--- config.mk ---
export PLATFORM = asap7
export DESIGN_NAME = hazard_stall_unit_flat
export DESIGN_NICKNAME = d
export VERILOG_FILES = /design/src/rtl/hazard_stall_unit_if.sv /design/src/rtl/hazard_stall_unit.sv /design/src/flat_wrapper.sv
export SDC_FILE = /design/constraint.sdc
export NUM_CORES = 1
export LEC_CHECK = 0
export BUFFER_PORTS_ARGS = -buffer_cell BUFx4_ASAP7_75t_R
export CORE_UTILIZATION = 49
export CORNER = BC
export CTS_CLUSTER_SIZE = 20
export DETAILED_ROUTE_END_ITERATION = 10
export HOLD_SLACK_MARGIN = 12.0
export PLACE_DENSITY = 0.8
export SYNTH_ARGS = -nofsm -noshare
export SYNTH_HDL_FRONTEND = slang
export SYNTH_SLANG_ARGS = --single-unit
--- constraint.sdc ---
# times in ps, capacitances in fF
create_clock -name clock -period 404 [get_ports clock]
set_clock_uncertainty 5 [all_clocks]
set_input_delay 80.8 -clock clock [delete_from_list [all_inputs] [get_ports clock]]
set_output_delay 80.8 -clock clock [all_outputs]
set_load 2 [all_outputs]
--- src/rtl/hazard_stall_unit_if.sv ---
// Decode/execute hazard handshake between the pipeline and the hazard stall unit.
// Master drives the pipeline-side inputs; the slave (stall unit) returns the stall/flush controls.
interface hazard_stall_unit_if #(
    parameter int CNT_W = 16
);
    logic [31:0]      instruction_fd;
    logic [31:0]      instruction_de;
    logic             RegDst_de;
    logic             mem_read_de;
    logic             reg_w_ctl_de;
    logic             branch_taken;
    logic             cnt_clear;
    logic             stall_ctl;
    logic             pc_write_en;
    logic             fd_write_en;
    logic             fd_flush;
    logic [CNT_W-1:0] stall_cycles;
    logic [CNT_W-1:0] flush_events;

    modport master (
        output instruction_fd, instruction_de, RegDst_de, mem_read_de,
               reg_w_ctl_de, branch_taken, cnt_clear,
        input  stall_ctl, pc_write_en, fd_write_en, fd_flush,
               stall_cycles, flush_events
    );

    modport slave (
        input  instruction_fd, instruction_de, RegDst_de, mem_read_de,
               reg_w_ctl_de, branch_taken, cnt_clear,
        output stall_ctl, pc_write_en, fd_write_en, fd_flush,
               stall_cycles, flush_events
    );
endinterface

--- src/rtl/hazard_stall_unit.sv ---
// Load-use hazard detection and taken-branch flush control for the F/D and D/E pipeline registers.
// state | meaning
// RUN   | normal issue; stalls for one cycle on a load-use hazard, flushes on a taken branch
// STALL | extra load-use stall cycles still owed; a taken branch aborts the stall
module hazard_stall_unit #(
    parameter int LOAD_STALL_CYCLES = 1,
    parameter int CNT_W             = 16
) (
    input  logic                clock,
    input  logic                reset_n,
    hazard_stall_unit_if.slave  bus
);

    typedef enum logic {RUN, STALL} state_t;

    localparam logic [1:0]       STALL_RELOAD = 2'(LOAD_STALL_CYCLES - 1);
    localparam logic [CNT_W-1:0] CNT_ONE      = {{(CNT_W-1){1'b0}}, 1'b1};
    localparam logic [CNT_W-1:0] CNT_MAX      = {CNT_W{1'b1}};

    state_t           state;
    logic [1:0]       remaining;
    logic [CNT_W-1:0] stall_cnt;
    logic [CNT_W-1:0] flush_cnt;

    logic [5:0] opcode;
    logic [4:0] rs;
    logic [4:0] rt;
    logic [4:0] dest_de;
    logic       uses_rt;
    logic       hazard;
    logic       do_flush;
    logic       do_stall;
    logic       unused_bits;

    always_comb begin
        opcode  = bus.instruction_fd[31:26];
        rs      = bus.instruction_fd[25:21];
        rt      = bus.instruction_fd[20:16];
        uses_rt = (opcode == 6'h00) || (opcode == 6'h2B) ||
                  (opcode == 6'h04) || (opcode == 6'h05);
        dest_de = bus.RegDst_de ? bus.instruction_de[15:11] : bus.instruction_de[20:16];
        // $0 is hardwired, so a load targeting it can never create a dependency
        hazard  = bus.mem_read_de && bus.reg_w_ctl_de && (dest_de != 5'd0) &&
                  ((dest_de == rs) || (uses_rt && (dest_de == rt)));
    end

    // A taken branch wins in both states; an owed stall ignores the live hazard
    // because the load has already left execute.
    always_comb begin
        do_flush = bus.branch_taken;
        do_stall = !bus.branch_taken && ((state == STALL) || hazard);
    end

    assign bus.stall_ctl    = do_flush || do_stall;
    assign bus.pc_write_en  = !do_stall;
    assign bus.fd_write_en  = !do_stall;
    assign bus.fd_flush     = do_flush;
    assign bus.stall_cycles = stall_cnt;
    assign bus.flush_events = flush_cnt;

    assign unused_bits = ^{bus.instruction_fd[15:0], bus.instruction_de[31:21],
                           bus.instruction_de[10:0]};

    always_ff @(posedge clock or negedge reset_n) begin
        if (!reset_n) begin
            state     <= RUN;
            remaining <= 2'd0;
        end else begin
            case (state)
                RUN: begin
                    if (!bus.branch_taken && hazard && (LOAD_STALL_CYCLES > 1)) begin
                        remaining <= STALL_RELOAD;
                        state     <= STALL;
                    end
                end
                STALL: begin
                    if (bus.branch_taken) begin
                        remaining <= 2'd0;
                        state     <= RUN;
                    end else begin
                        remaining <= remaining - 2'd1;
                        if (remaining == 2'd1) begin
                            state <= RUN;
                        end
                    end
                end
                default: begin
                    remaining <= 2'd0;
                    state     <= RUN;
                end
            endcase
        end
    end

    // Clear has priority over a same-cycle increment; both counters saturate.
    always_ff @(posedge clock or negedge reset_n) begin
        if (!reset_n) begin
            stall_cnt <= '0;
            flush_cnt <= '0;
        end else if (bus.cnt_clear) begin
            stall_cnt <= '0;
            flush_cnt <= '0;
        end else begin
            if (do_stall && (stall_cnt != CNT_MAX)) begin
                stall_cnt <= stall_cnt + CNT_ONE;
            end
            if (do_flush && (flush_cnt != CNT_MAX)) begin
                flush_cnt <= flush_cnt + CNT_ONE;
            end
        end
    end

endmodule

--- src/flat_wrapper.sv ---
// flat-port wrapper written by rule: the top's interface ports become plain ports
module hazard_stall_unit_flat 
#(
    parameter int LOAD_STALL_CYCLES = 1,
    parameter int CNT_W             = 16
)
  (clock, reset_n, bus_instruction_fd, bus_instruction_de, bus_RegDst_de, bus_mem_read_de, bus_reg_w_ctl_de, bus_branch_taken, bus_cnt_clear, bus_stall_ctl, bus_pc_write_en, bus_fd_write_en, bus_fd_flush, bus_stall_cycles, bus_flush_events);
  hazard_stall_unit_if #(.CNT_W(CNT_W)) bus_i ();
  input  logic clock;
  input  logic reset_n;
  input wire logic [$bits(bus_i.instruction_fd)-1:0] bus_instruction_fd;
  input wire logic [$bits(bus_i.instruction_de)-1:0] bus_instruction_de;
  input wire logic [$bits(bus_i.RegDst_de)-1:0] bus_RegDst_de;
  input wire logic [$bits(bus_i.mem_read_de)-1:0] bus_mem_read_de;
  input wire logic [$bits(bus_i.reg_w_ctl_de)-1:0] bus_reg_w_ctl_de;
  input wire logic [$bits(bus_i.branch_taken)-1:0] bus_branch_taken;
  input wire logic [$bits(bus_i.cnt_clear)-1:0] bus_cnt_clear;
  output wire logic [$bits(bus_i.stall_ctl)-1:0] bus_stall_ctl;
  output wire logic [$bits(bus_i.pc_write_en)-1:0] bus_pc_write_en;
  output wire logic [$bits(bus_i.fd_write_en)-1:0] bus_fd_write_en;
  output wire logic [$bits(bus_i.fd_flush)-1:0] bus_fd_flush;
  output wire logic [$bits(bus_i.stall_cycles)-1:0] bus_stall_cycles;
  output wire logic [$bits(bus_i.flush_events)-1:0] bus_flush_events;
  assign bus_i.instruction_fd = bus_instruction_fd;
  assign bus_i.instruction_de = bus_instruction_de;
  assign bus_i.RegDst_de = bus_RegDst_de;
  assign bus_i.mem_read_de = bus_mem_read_de;
  assign bus_i.reg_w_ctl_de = bus_reg_w_ctl_de;
  assign bus_i.branch_taken = bus_branch_taken;
  assign bus_i.cnt_clear = bus_cnt_clear;
  assign bus_stall_ctl = bus_i.stall_ctl;
  assign bus_pc_write_en = bus_i.pc_write_en;
  assign bus_fd_write_en = bus_i.fd_write_en;
  assign bus_fd_flush = bus_i.fd_flush;
  assign bus_stall_cycles = bus_i.stall_cycles;
  assign bus_flush_events = bus_i.flush_events;
  hazard_stall_unit #(.LOAD_STALL_CYCLES(LOAD_STALL_CYCLES), .CNT_W(CNT_W)) u_core (.clock(clock), .reset_n(reset_n), .bus(bus_i));
endmodule
# Word-level counts from Yosys, hierarchy flattened
# Index checks and enable logic that the tools add are counted.
# classes
addsub	3
eq_ne	8
n_reduce_logical	19
muxes	9
# ops
cell	count
$mux W16	4
$add A16 B1 Y16 const B	2
$ne A16 B16 Y1 const B	2
$eq A6 B3 Y1 const B	2
$eq A5 B5 Y1	2
$logic_and A1 B1 Y1	7
$eq A6 B6 Y1 const B	1
$logic_not A6 Y1	1
$logic_or A1 B1 Y1	6
$mux W5	1
$reduce_bool A5 Y1	1
$reduce_bool A2 Y1	2
$mux W1	3
$eq A2 B1 Y1 const B	1
$logic_not A1 Y1	2
$mux W2	1
$sub A2 B1 Y2 const B	1
# word_totals
word_cells	43
in_bits	71
output_inout_bits	36
reg_bits	35

# Longest topological paths before layout
# Gate-level depths: netlist of the first run.
# depth
ltp_word	12
ltp_mapped	9
depth_no_buf	8

# Worst setup path before layout of the first run
# OpenSTA, ideal clock, no wires.
# synth_timing
path_kind	input to output
startpoint	input port bus_RegDst_de
endpoint	output port bus_pc_write_en
path_slack_ps	78.5
path_stages	8
arrival_time_ps	239.7
required_ps	318.2
n_path_buf	1
path_cell_list	INVx1 -> AO21x1 -> XOR2x2 -> OR5x1 -> OA21x2 -> OA21x2 -> OR2x2 -> BUFx2
# synth_via
elab_chain_len	8
word_cells_on_any_way	11
classes_between	eq/ne (2); mux (1); reduce/logical (8)
# synth_lines
element	line	source
from (decl)	flat_wrapper.sv:13	input wire logic [$bits(bus_i.RegDst_de)-1:0] bus_RegDst_de;
$mux W5 (*)	hazard_stall_unit.sv:41	dest_de = bus.RegDst_de ? bus.instruction_de[15:11] : bus.instruction_de[20:16];
$eq A5 B5 Y1	hazard_stall_unit.sv:44	((dest_de == rs) || (uses_rt && (dest_de == rt)));
$logic_and A1 B1 Y1	hazard_stall_unit.sv:44	
$logic_or A1 B1 Y1	hazard_stall_unit.sv:44	
$logic_and A1 B1 Y1 (*)	hazard_stall_unit.sv:43	hazard = bus.mem_read_de && bus.reg_w_ctl_de && (dest_de != 5'd0) &&
$logic_or A1 B1 Y1 (*)	hazard_stall_unit.sv:51	do_stall = !bus.branch_taken && ((state == STALL) || hazard);
$logic_and A1 B1 Y1 (*)	hazard_stall_unit.sv:51	
$logic_not A1 Y1 (*)	--	
to (decl)	flat_wrapper.sv:19	output wire logic [$bits(bus_i.pc_write_en)-1:0] bus_pc_write_en;
# Mark *: on every way between the ends. The rest lies on a longest branch, timed or not.

# Final worst setup path of the first run
# layout_timing
startpoint	input port bus_RegDst_de
endpoint	output port bus_pc_write_en
# layout_via
elab_chain_len	8
word_cells_on_any_way	11
classes_between	eq/ne (2); mux (1); reduce/logical (8)
# layout_lines
element	line	source
$mux W5 (*)	hazard_stall_unit.sv:41	
$eq A5 B5 Y1	hazard_stall_unit.sv:44	
$logic_and A1 B1 Y1	hazard_stall_unit.sv:44	
$logic_or A1 B1 Y1	hazard_stall_unit.sv:44	
$logic_and A1 B1 Y1 (*)	hazard_stall_unit.sv:43	
$logic_or A1 B1 Y1 (*)	hazard_stall_unit.sv:51	
$logic_and A1 B1 Y1 (*)	hazard_stall_unit.sv:51	
$logic_not A1 Y1 (*)	hazard_stall_unit.sv:55	assign bus.pc_write_en = !do_stall;
# Marked as above.

==> results of run 1 <==
## metal layers
metal | wire length, um | up-vias | part of all wire [%]
M7 | 0 | - | 0
M2 | 197 | 1266 | 34
M1 | - | 934 | -
M5 | 31 | 0 | 5.4
M6 | 0 | 0 | 0
M4 | 65 | 37 | 11
M3 | 282 | 154 | 49
## Yosys cell counts (9+ instances only)
library cell	n
AND2x2	13
AND3x1	10
BUFx2	9
DFFASRHQNx1	35
INVx1	40
OA211x2	12
OAI21x1	19
OR2x2	11
OR3x1	16
OR4x1	9
XOR2x2	10
## registers in the layout, indices dropped and copies added, names as in the netlist
name                     flops
u_core.state                 1
u_core.remaining             2
u_core.bus.flush_events     16
u_core.bus.stall_cycles     16
## stage by stage
step | setup WS [ps] | instance area (um2) | instances | util, %
2_1_floorplan | 78.5 | 33.0 | 265 | -
3_3_place_gp | 48.6 | 40.8 | 381 | 65.7
3_5_place_dp | 47.7 | 40.8 | 381 | 65.7
4_1_cts | 47.6 | 41.3 | 388 | 66.5
5_1_grt | 42.2 | 41.3 | 388 | 66.5
6_report | 47.6 | 41.3 | 388 | 66.5
## where the power goes
group	total (W)	internal (W)	switching [W]
Sequential	0.0000726	0.0000714	0.00000118
Clock	0.0000647	0.0000197	0.0000450
Combinational	0.0000412	0.0000224	0.0000187
## path summary, 6_finish.rpt
check	to	slack, ps	depth (start not counted)
min reg2reg	u_core.bus.stall_cycles[15]	36	1
min in group asynchronous	u_core.bus.flush_events[11]	43	1
max	bus_pc_write_en	48	9
min	u_core.bus.stall_cycles[15]	36	1
max in group asynchronous	u_core.bus.stall_cycles[8]	330	1
max reg2reg	u_core.bus.stall_cycles[0]	74	8
## logic make-up after synthesis
family / share of synthesized area, %
compound gates: 17.4
buf+inv: 8.10
flops: 42.1
other cells: 0.139
xor+xnor: 8.66
simple gates: 23.6
## area by class of cell
type,instances,area (um2),area share (%)
Sequential cell,35,13.3,32.1
Tie cell,35,1.53,3.70
Inverter,40,1.75,4.23
Tap cell,58,1.69,4.09
Clock buffer,5,0.365,0.882
Multi-Input combinational cell,145,15.6,37.8
Timing Repair Buffer,68,6.94,16.8
Clock inverter,2,0.160,0.388
## worst register-to-register path, delay by kind of cell, from the launching register on
| kind | cells | stage delay, ps |
|---|---|---|
| flip-flops | 1 | 57 |
| XOR/XNOR | 1 | 26 |
| AND/OR/NAND/NOR | 7 | 231 |
==> reports/results.tsv, run 1 <==
metric	value	unit
outcome	complete, no violations	
cts_resized	0	
grt_pass1_vias	2316	
hp-class	flip-flop to flip-flop	
cp-start-kind	input port	
route.detailed.drc	0	
worstPathCellList	BUFx4 > INVx1 > AO21x1 > XOR2x2 > OR5x1 > OA21x2 > OA21x2 > OR2x2 > BUFx4	
vias	2391	
wl_per_cell	1.48	um
grt_busiest_layer	M3	
routed_wl	576	um
yosysUniqueCellTypes	24	
cp_top_family	compound AO/OA/AOI/OAI gates	
ir_drop	0.00115	V
ant_nets	0	
grt_pass1_wl	954	um
dp_hpwl	457	um
ys_ff_latch	35	
crit_type	input port to primary output	
mostFrequentLayoutCells	68 x BUFx4, 40 x INVx1, 35 x DFFASRHQNx1, 35 x TIEHIx1, 19 x OAI21x1	
finalPower	0.000178	W
drt_iter0_markers	35	
gr-usage-m4	3.35	%
numCtsBuffers	5	
end_kind	primary output	
use_m2	14.4	%
drtPass1Iterations	3	
globalplace.congestion	0.570	
clock_latency	39	ps
setup_viol	0	
period_share	88.2	%
synth_top_cells_by_area	DFFASRHQNx1 42%, OAI21x1 7.0%, INVx1 5.6%	
dieHeight	10.0	um
power_per_cell_area	4320	mW/mm2
synth_top_area_cell	DFFASRHQNx1	
maxCapViolations	0	
rr_startpoint	u_core.bus.stall_cycles[1]	
crit_arrival	271	ps
worstPathRequired	318	ps
power_leakage	22.6	nW
grt_max_degree	36	
postCtsSetupBuffers	0	
fmaxAchievable	2.81	GHz
worstHoldStart	u_core.bus.stall_cycles[15]	
rows	29	
syn_area_per_cell	0.136	um2
clock-sinks	35	
antenna_cells	0	
grt_use_total	7.24	%
io-pin-count	107	
use_m3	14.6	%
drive_gt1_share	41.2	%
io_buffers	68	
synth_top_area_share	42.1	%
cts_max_level	2	
overflow	0	
dieArea	100	um2
max_slew_margin	59.4	%
seq_area_frac_synth	42.1	%
finalMaxSlewViolations	0	
holdWs	35.8	ps
rsz0062_at_grt	no	
path_buf_inv	3	
areaGrowthSynthToFinish	31.2	%
cts_tree	done	
synth_ff_type	DFFASRHQNx1	
clockBufferDepth	2	
ctsRootBufferMaster	BUFx2	
die_x	10.0	um
setup_tns	0	ps
coreArea	62.2	um2
start_util	50.7	%
critPathLaunch	bus_RegDst_de	
period_minus_slack	356	ps
syn_area	31.5	um2
worst_pin_slew	130	ps
final_hold_viol_count	0	
layout_commonest_cell	BUFx4	
synth_cells	231	
final_nets	401	
yosysWarnings	1	
fillCellCount	348	
via_per_inst	6.16	
clk_pin_slew	24	ps
cp_slowest_cell	OR5x1	
cpPeakStageDelay	34	ps
worst-path-max-fanout	7	
synth-async-reset-ratio	100	%
cts_hold_buffers	0	
(Power assumes the default switching activity.)
==> run 2, diff against run 1 <==
--- a/config.mk
+++ b/config.mk
@@ -6,6 +6,7 @@
 export NUM_CORES = 1
 export LEC_CHECK = 0
 export BUFFER_PORTS_ARGS = -buffer_cell BUFx4_ASAP7_75t_R
+export CORE_ASPECT_RATIO = 1.25
 export CORE_UTILIZATION = 49
 export CORNER = BC
 export CTS_CLUSTER_SIZE = 20
==> run 2 against run 1 <==
Effect of this change:
- clock-buffer cell count rose by 2
- utilization grew 1.3 points
- register-to-register slack about the same
- routed wire length rose by 3.0%
- critical path depth did not move
- cell count is 1.8% higher
- total power rose by 12%
==> reports/results.tsv, run 2 (synthesized netlist as in run 1, its figures left out) <==
metric	value	unit
outcome	complete, no violations	
antenna_cells	0	
worst-path-max-fanout	7	
maxCapViolations	0	
cts_resized	0	
fmaxAchievable	2.81	GHz
post-place-cells	387	
ant_nets	0	
layout_commonest_cell	BUFx4	
ir_drop	0.00131	V
cts_hold_buffers	0	
cellInternalPower	0.000134	W
clk_pin_slew	24	ps
combPwrFrac	20.7	%
start_util	51.1	%
period_minus_slack	356	ps
setup_tns	0	ps
via_per_inst	5.98	
coreArea	61.6	um2
end_kind	primary output	
areaGrowthSynthToFinish	32.7	%
crit_type	input port to primary output	
route.detailed.drc	0	
drt_iter0_markers	16	
power_per_cell_area	4790	mW/mm2
utilization	67.9	%
grt_use_total	7.45	%
clockPowerShare	43.1	%
cts_tree	done	
wl_per_cell	1.50	um
crit_arrival	270	ps
clock-sinks	35	
drtPass1Iterations	4	
finalMaxSlewViolations	0	
clock_latency	38	ps
grt_max_degree	36	
setup_viol	0	
rows	32	
vias	2361	
p_sw	0.0000658	W
swShare	32.9	%
cp-start-kind	input port	
worst_pin_slew	131	ps
dp_hpwl	471	um
io-pin-count	107	
grt_pass1_wl	992	um
worstPathRequired	318	ps
period_share	88.0	%
numCtsBuffers	5	
routed_wl	593	um
io_buffers	68	
die_x	9.17	um
mostFrequentLayoutCells	68 x BUFx4, 40 x INVx1, 35 x DFFASRHQNx1, 35 x TIEHIx1, 19 x OAI21x1	
place_area	41.0	um2
rsz0062_at_grt	no	
postCtsSetupBuffers	0	
globalplace.congestion	0.555	
clockBufferDepth	2	
seqPwrFrac	36.2	%
overflow	0	
final_cell_area	41.8	um2
dieArea	101	um2
final_hold_viol_count	0	
cts_max_level	2	
final_cells	395	
dieHeight	11.0	um
grt_pass1_vias	2352	
final_nets	401	
drive_gt1_share	41.4	%
power_leakage	22.8	nW
hp-class	flip-flop to flip-flop	
holdWs	36.4	ps
ctsRootBufferMaster	BUFx2	
max_slew_margin	59.1	%
-- run 2: final cells by class --
type	instances	area, um2
Clock buffer	7	0.714
Clock inverter	1	0.0875
Fill cell	346	19.8
Inverter	40	1.75
Multi-Input combinational cell	145	15.6
Sequential cell	35	13.3
Tap cell	64	1.87
Tie cell	35	1.53
Timing Repair Buffer	68	6.94
-- run 2: power by group through the flow --
stage	sequential, W	combinational [W]	clock, W
final	0.0000725	0.0000414	0.0000862
after global routing	0.0000726	0.0000435	0.0000905
after CTS	0.0000725	0.0000416	0.0000870
after detailed placement	0.0000750	0.0000415	0
after global placement	0.0000750	0.0000411	0
after floorplan	0.0000743	0.0000253	0
-- run 2: worst paths after layout --
kind | from | to | slack, ps | depth (start not counted)
max | bus_RegDst_de | bus_fd_write_en | 48 | 9
min | u_core.bus.stall_cycles[15] | u_core.bus.stall_cycles[15] | 36 | 1
max reg2reg | u_core.bus.stall_cycles[2] | u_core.bus.stall_cycles[0] | 73 | 8
min reg2reg | u_core.bus.stall_cycles[15] | u_core.bus.stall_cycles[15] | 36 | 1
max in group asynchronous | reset_n | u_core.bus.flush_events[2] | 330 | 1
min in group asynchronous | reset_n | u_core.bus.flush_events[6] | 43 | 1
-- run 2: metrics by stage --
stage / total power [W] / setup slack, ps
2_1_floorplan: 0.0000996 / 78.5
3_3_place_gp: 0.000116 / 48.4
3_5_place_dp: 0.000117 / 47.3
4_1_cts: 0.000201 / 47.1
5_1_grt: 0.000207 / 42.5
6_report: 0.000200 / 48.4
-- run 2: metal layers --
layer / GRT usage, % / wire length, um
M3: 15.2 / 291
M5: 3.13 / 27
M6: 0 / 0
M2: 14.9 / 219
M4: 3.24 / 55
M7: 0 / 0
-- run 2: worst max-delay path, stage by stage --
cell    delay [ps]
BUFx4           18
INVx1           15
AO21x1          27
XOR2x2          22
OR5x1           34
OA21x2          14
OA21x2          18
OR2x2           19
BUFx4           20
==> run 3, diff against run 2 <==
--- a/config.mk
+++ b/config.mk
@@ -12,7 +12,7 @@
 export CTS_CLUSTER_SIZE = 20
 export DETAILED_ROUTE_END_ITERATION = 10
 export HOLD_SLACK_MARGIN = 12.0
-export PLACE_DENSITY = 0.8
+export PLACE_DENSITY = 0.82
 export SYNTH_ARGS = -nofsm -noshare
 export SYNTH_HDL_FRONTEND = slang
 export SYNTH_SLANG_ARGS = --single-unit
--- a/constraint.sdc
+++ b/constraint.sdc
@@ -3,4 +3,4 @@
 set_clock_uncertainty 5 [all_clocks]
 set_input_delay 80.8 -clock clock [delete_from_list [all_inputs] [get_ports clock]]
 set_output_delay 80.8 -clock clock [all_outputs]
-set_load 2 [all_outputs]
+set_load 1 [all_outputs]
==> run 3 against run 2 <==
Effect of this change:
- sequential share of layout area is essentially flat
- critical path type unchanged
- routed wire length is 0.84% higher
- first-iteration DRC count up 140%
- sequential cell count did not move
==> reports/results.tsv, run 3 (synthesized netlist as in run 1, its figures left out) <==
metric	value	unit
outcome	complete, no violations	
vias	2362	
clockBufferDepth	2	
period_share	87.9	%
critPathLaunch	bus_RegDst_de	
io-pin-count	107	
rsz0062_at_grt	no	
drt_iter0_markers	39	
rr_worst_depth	8	
setup_viol	0	
power_leakage	22.8	nW
max_slew_margin	58.9	%
drtPass1Iterations	4	
grt_max_degree	36	
coreArea	61.6	um2
die_x	9.17	um
end_kind	primary output	
cts_resized	0	
route.detailed.drc	0	
wl_m3	297	um
final_hold_viol_count	0	
combPwrFrac	20.6	%
setup_tns	0	ps
cpPeakStageDelay	34	ps
clockPowerShare	42.7	%
cts_tree	done	
overflow	0	
hp-class	flip-flop to flip-flop	
wl_m2	214	um
rows	32	
final_cell_area	41.8	um2
power_per_cell_area	4740	mW/mm2
worstPathCellList	BUFx4 > INVx1 > AO21x1 > XOR2x2 > OR5x1 > OA21x2 > OA21x2 > OR2x2 > BUFx4	
finalMaxSlewViolations	0	
drive_gt1_share	41.4	%
path_buf_inv	3	
seqPwrFrac	36.6	%
postCtsSetupBuffers	0	
p_sw	0.0000624	W
place_area	41.0	um2
wl_per_cell	1.51	um
ant_nets	0	
layout_commonest_cell	BUFx4	
swShare	31.5	%
period_minus_slack	355	ps
worst-path-max-fanout	7	
grt_pass1_vias	2335	
dieArea	101	um2
globalplace.congestion	0.557	
io_buffers	68	
mostFrequentLayoutCells	68 x BUFx4, 40 x INVx1, 35 x DFFASRHQNx1, 35 x TIEHIx1, 19 x OAI21x1	
ir_drop	0.00173	V
critPathCapture	bus_fd_write_en	
maxCapViolations	0	
dp_hpwl	478	um
ff2ff_setup_slack	68	ps
dr_wl_m4	54	um
grt_use_total	7.60	%
cts_hold_buffers	0	
routed_wl	598	um
worstPathRequired	318	ps
cp_num_cells	9	
clock_latency	38	ps
numCtsBuffers	5	
ctsRootBufferMaster	BUFx2	
cp_slowest_cell	OR5x1	
cellInternalPower	0.000136	W
worst_pin_slew	132	ps
antenna_cells	0	
rr_endpoint	u_core.bus.stall_cycles[0]	
rr_startpoint	u_core.bus.stall_cycles[1]	
crit_arrival	269	ps
grt_pass1_wl	1010	um
start_util	51.1	%
fmaxAchievable	2.81	GHz
cp_top_family	compound AO/OA/AOI/OAI gates	
clock-sinks	35	
crit_type	input port to primary output	
clk_pin_slew	22	ps
dieHeight	11.0	um
areaGrowthSynthToFinish	32.6	%
final_nets	401	
cts_max_level	2	
via_per_inst	5.98	
cp-start-kind	input port	
-- run 3: changes by cell type in the layout (fill, tap and decap cells not counted) --
cell | previous run | this run
INVx4 | 1 | 0
BUFx2 | 5 | 6
-- run 3: worst register-to-register path, stage delays in order, from the launching register on --
cell and delay (ps):
DFFASRHQNx1 58, OR5x1 47, OR4x1 38, OR5x1 49
OR5x1 39, NAND2x1 16, OR2x6 28, XNOR2x2 30
AND2x2 14
-- run 3: how the worst min path moves through the flow --
stage | startpoint | end | slack, ps | cells after the start
after global routing | u_core.bus.stall_cycles[15] | u_core.bus.stall_cycles[15] | 37 | 1
after global placement | u_core.bus.stall_cycles[15] | u_core.bus.stall_cycles[15] | 35 | 1
after detailed placement | u_core.bus.stall_cycles[15] | u_core.bus.stall_cycles[15] | 36 | 1
final | u_core.bus.stall_cycles[15] | u_core.bus.stall_cycles[15] | 37 | 1
after CTS | u_core.bus.stall_cycles[15] | u_core.bus.stall_cycles[15] | 37 | 1
after floorplan | u_core.bus.stall_cycles[15] | u_core.bus.stall_cycles[15] | 34 | 1
-- run 3: power groups by stage --
stage	Combinational [W]	Clock (W)	Sequential [W]
finish	0.0000409	0.0000847	0.0000726
global route	0.0000429	0.0000894	0.0000726
CTS	0.0000410	0.0000857	0.0000725
detailed placement	0.0000410	0	0.0000750
global placement	0.0000407	0	0.0000750
floorplan	0.0000248	0	0.0000743
-- run 3: per-layer routing --
layer  up-vias  global-route usage (%)  part of all wire (%)
M1         935                       -                     -
M2        1240                    15.3                    36
M3         154                    15.5                    50
M4          33                    2.76                   9.0
M5           0                    3.63                   5.2
M6           0                       0                     0
M7           -                       0                     0
-- run 3: area by class of cell --
class	instances	area, um2
clock buffer	8	0.787
fill	355	19.8
inverter	40	1.75
multi-input combinational	145	15.6
sequential	35	13.3
tap	64	1.87
tie	35	1.53
timing repair buffer	68	6.94
-- run 3: per-stage QoR --
stage | hold WS, ps | util [%] | power (W) | worst slack, ps | std cells
2_1_floorplan | 34.0 | - | 0.0000992 | 82.2 | 265
3_3_place_gp | 35.4 | 66.5 | 0.000116 | 49.2 | 387
3_5_place_dp | 36.4 | 66.5 | 0.000116 | 48.4 | 387
4_1_cts | 36.5 | 67.8 | 0.000199 | 48.3 | 395
5_1_grt | 37.5 | 67.8 | 0.000205 | 42.4 | 395
6_report | 36.6 | 67.8 | 0.000198 | 48.7 | 395
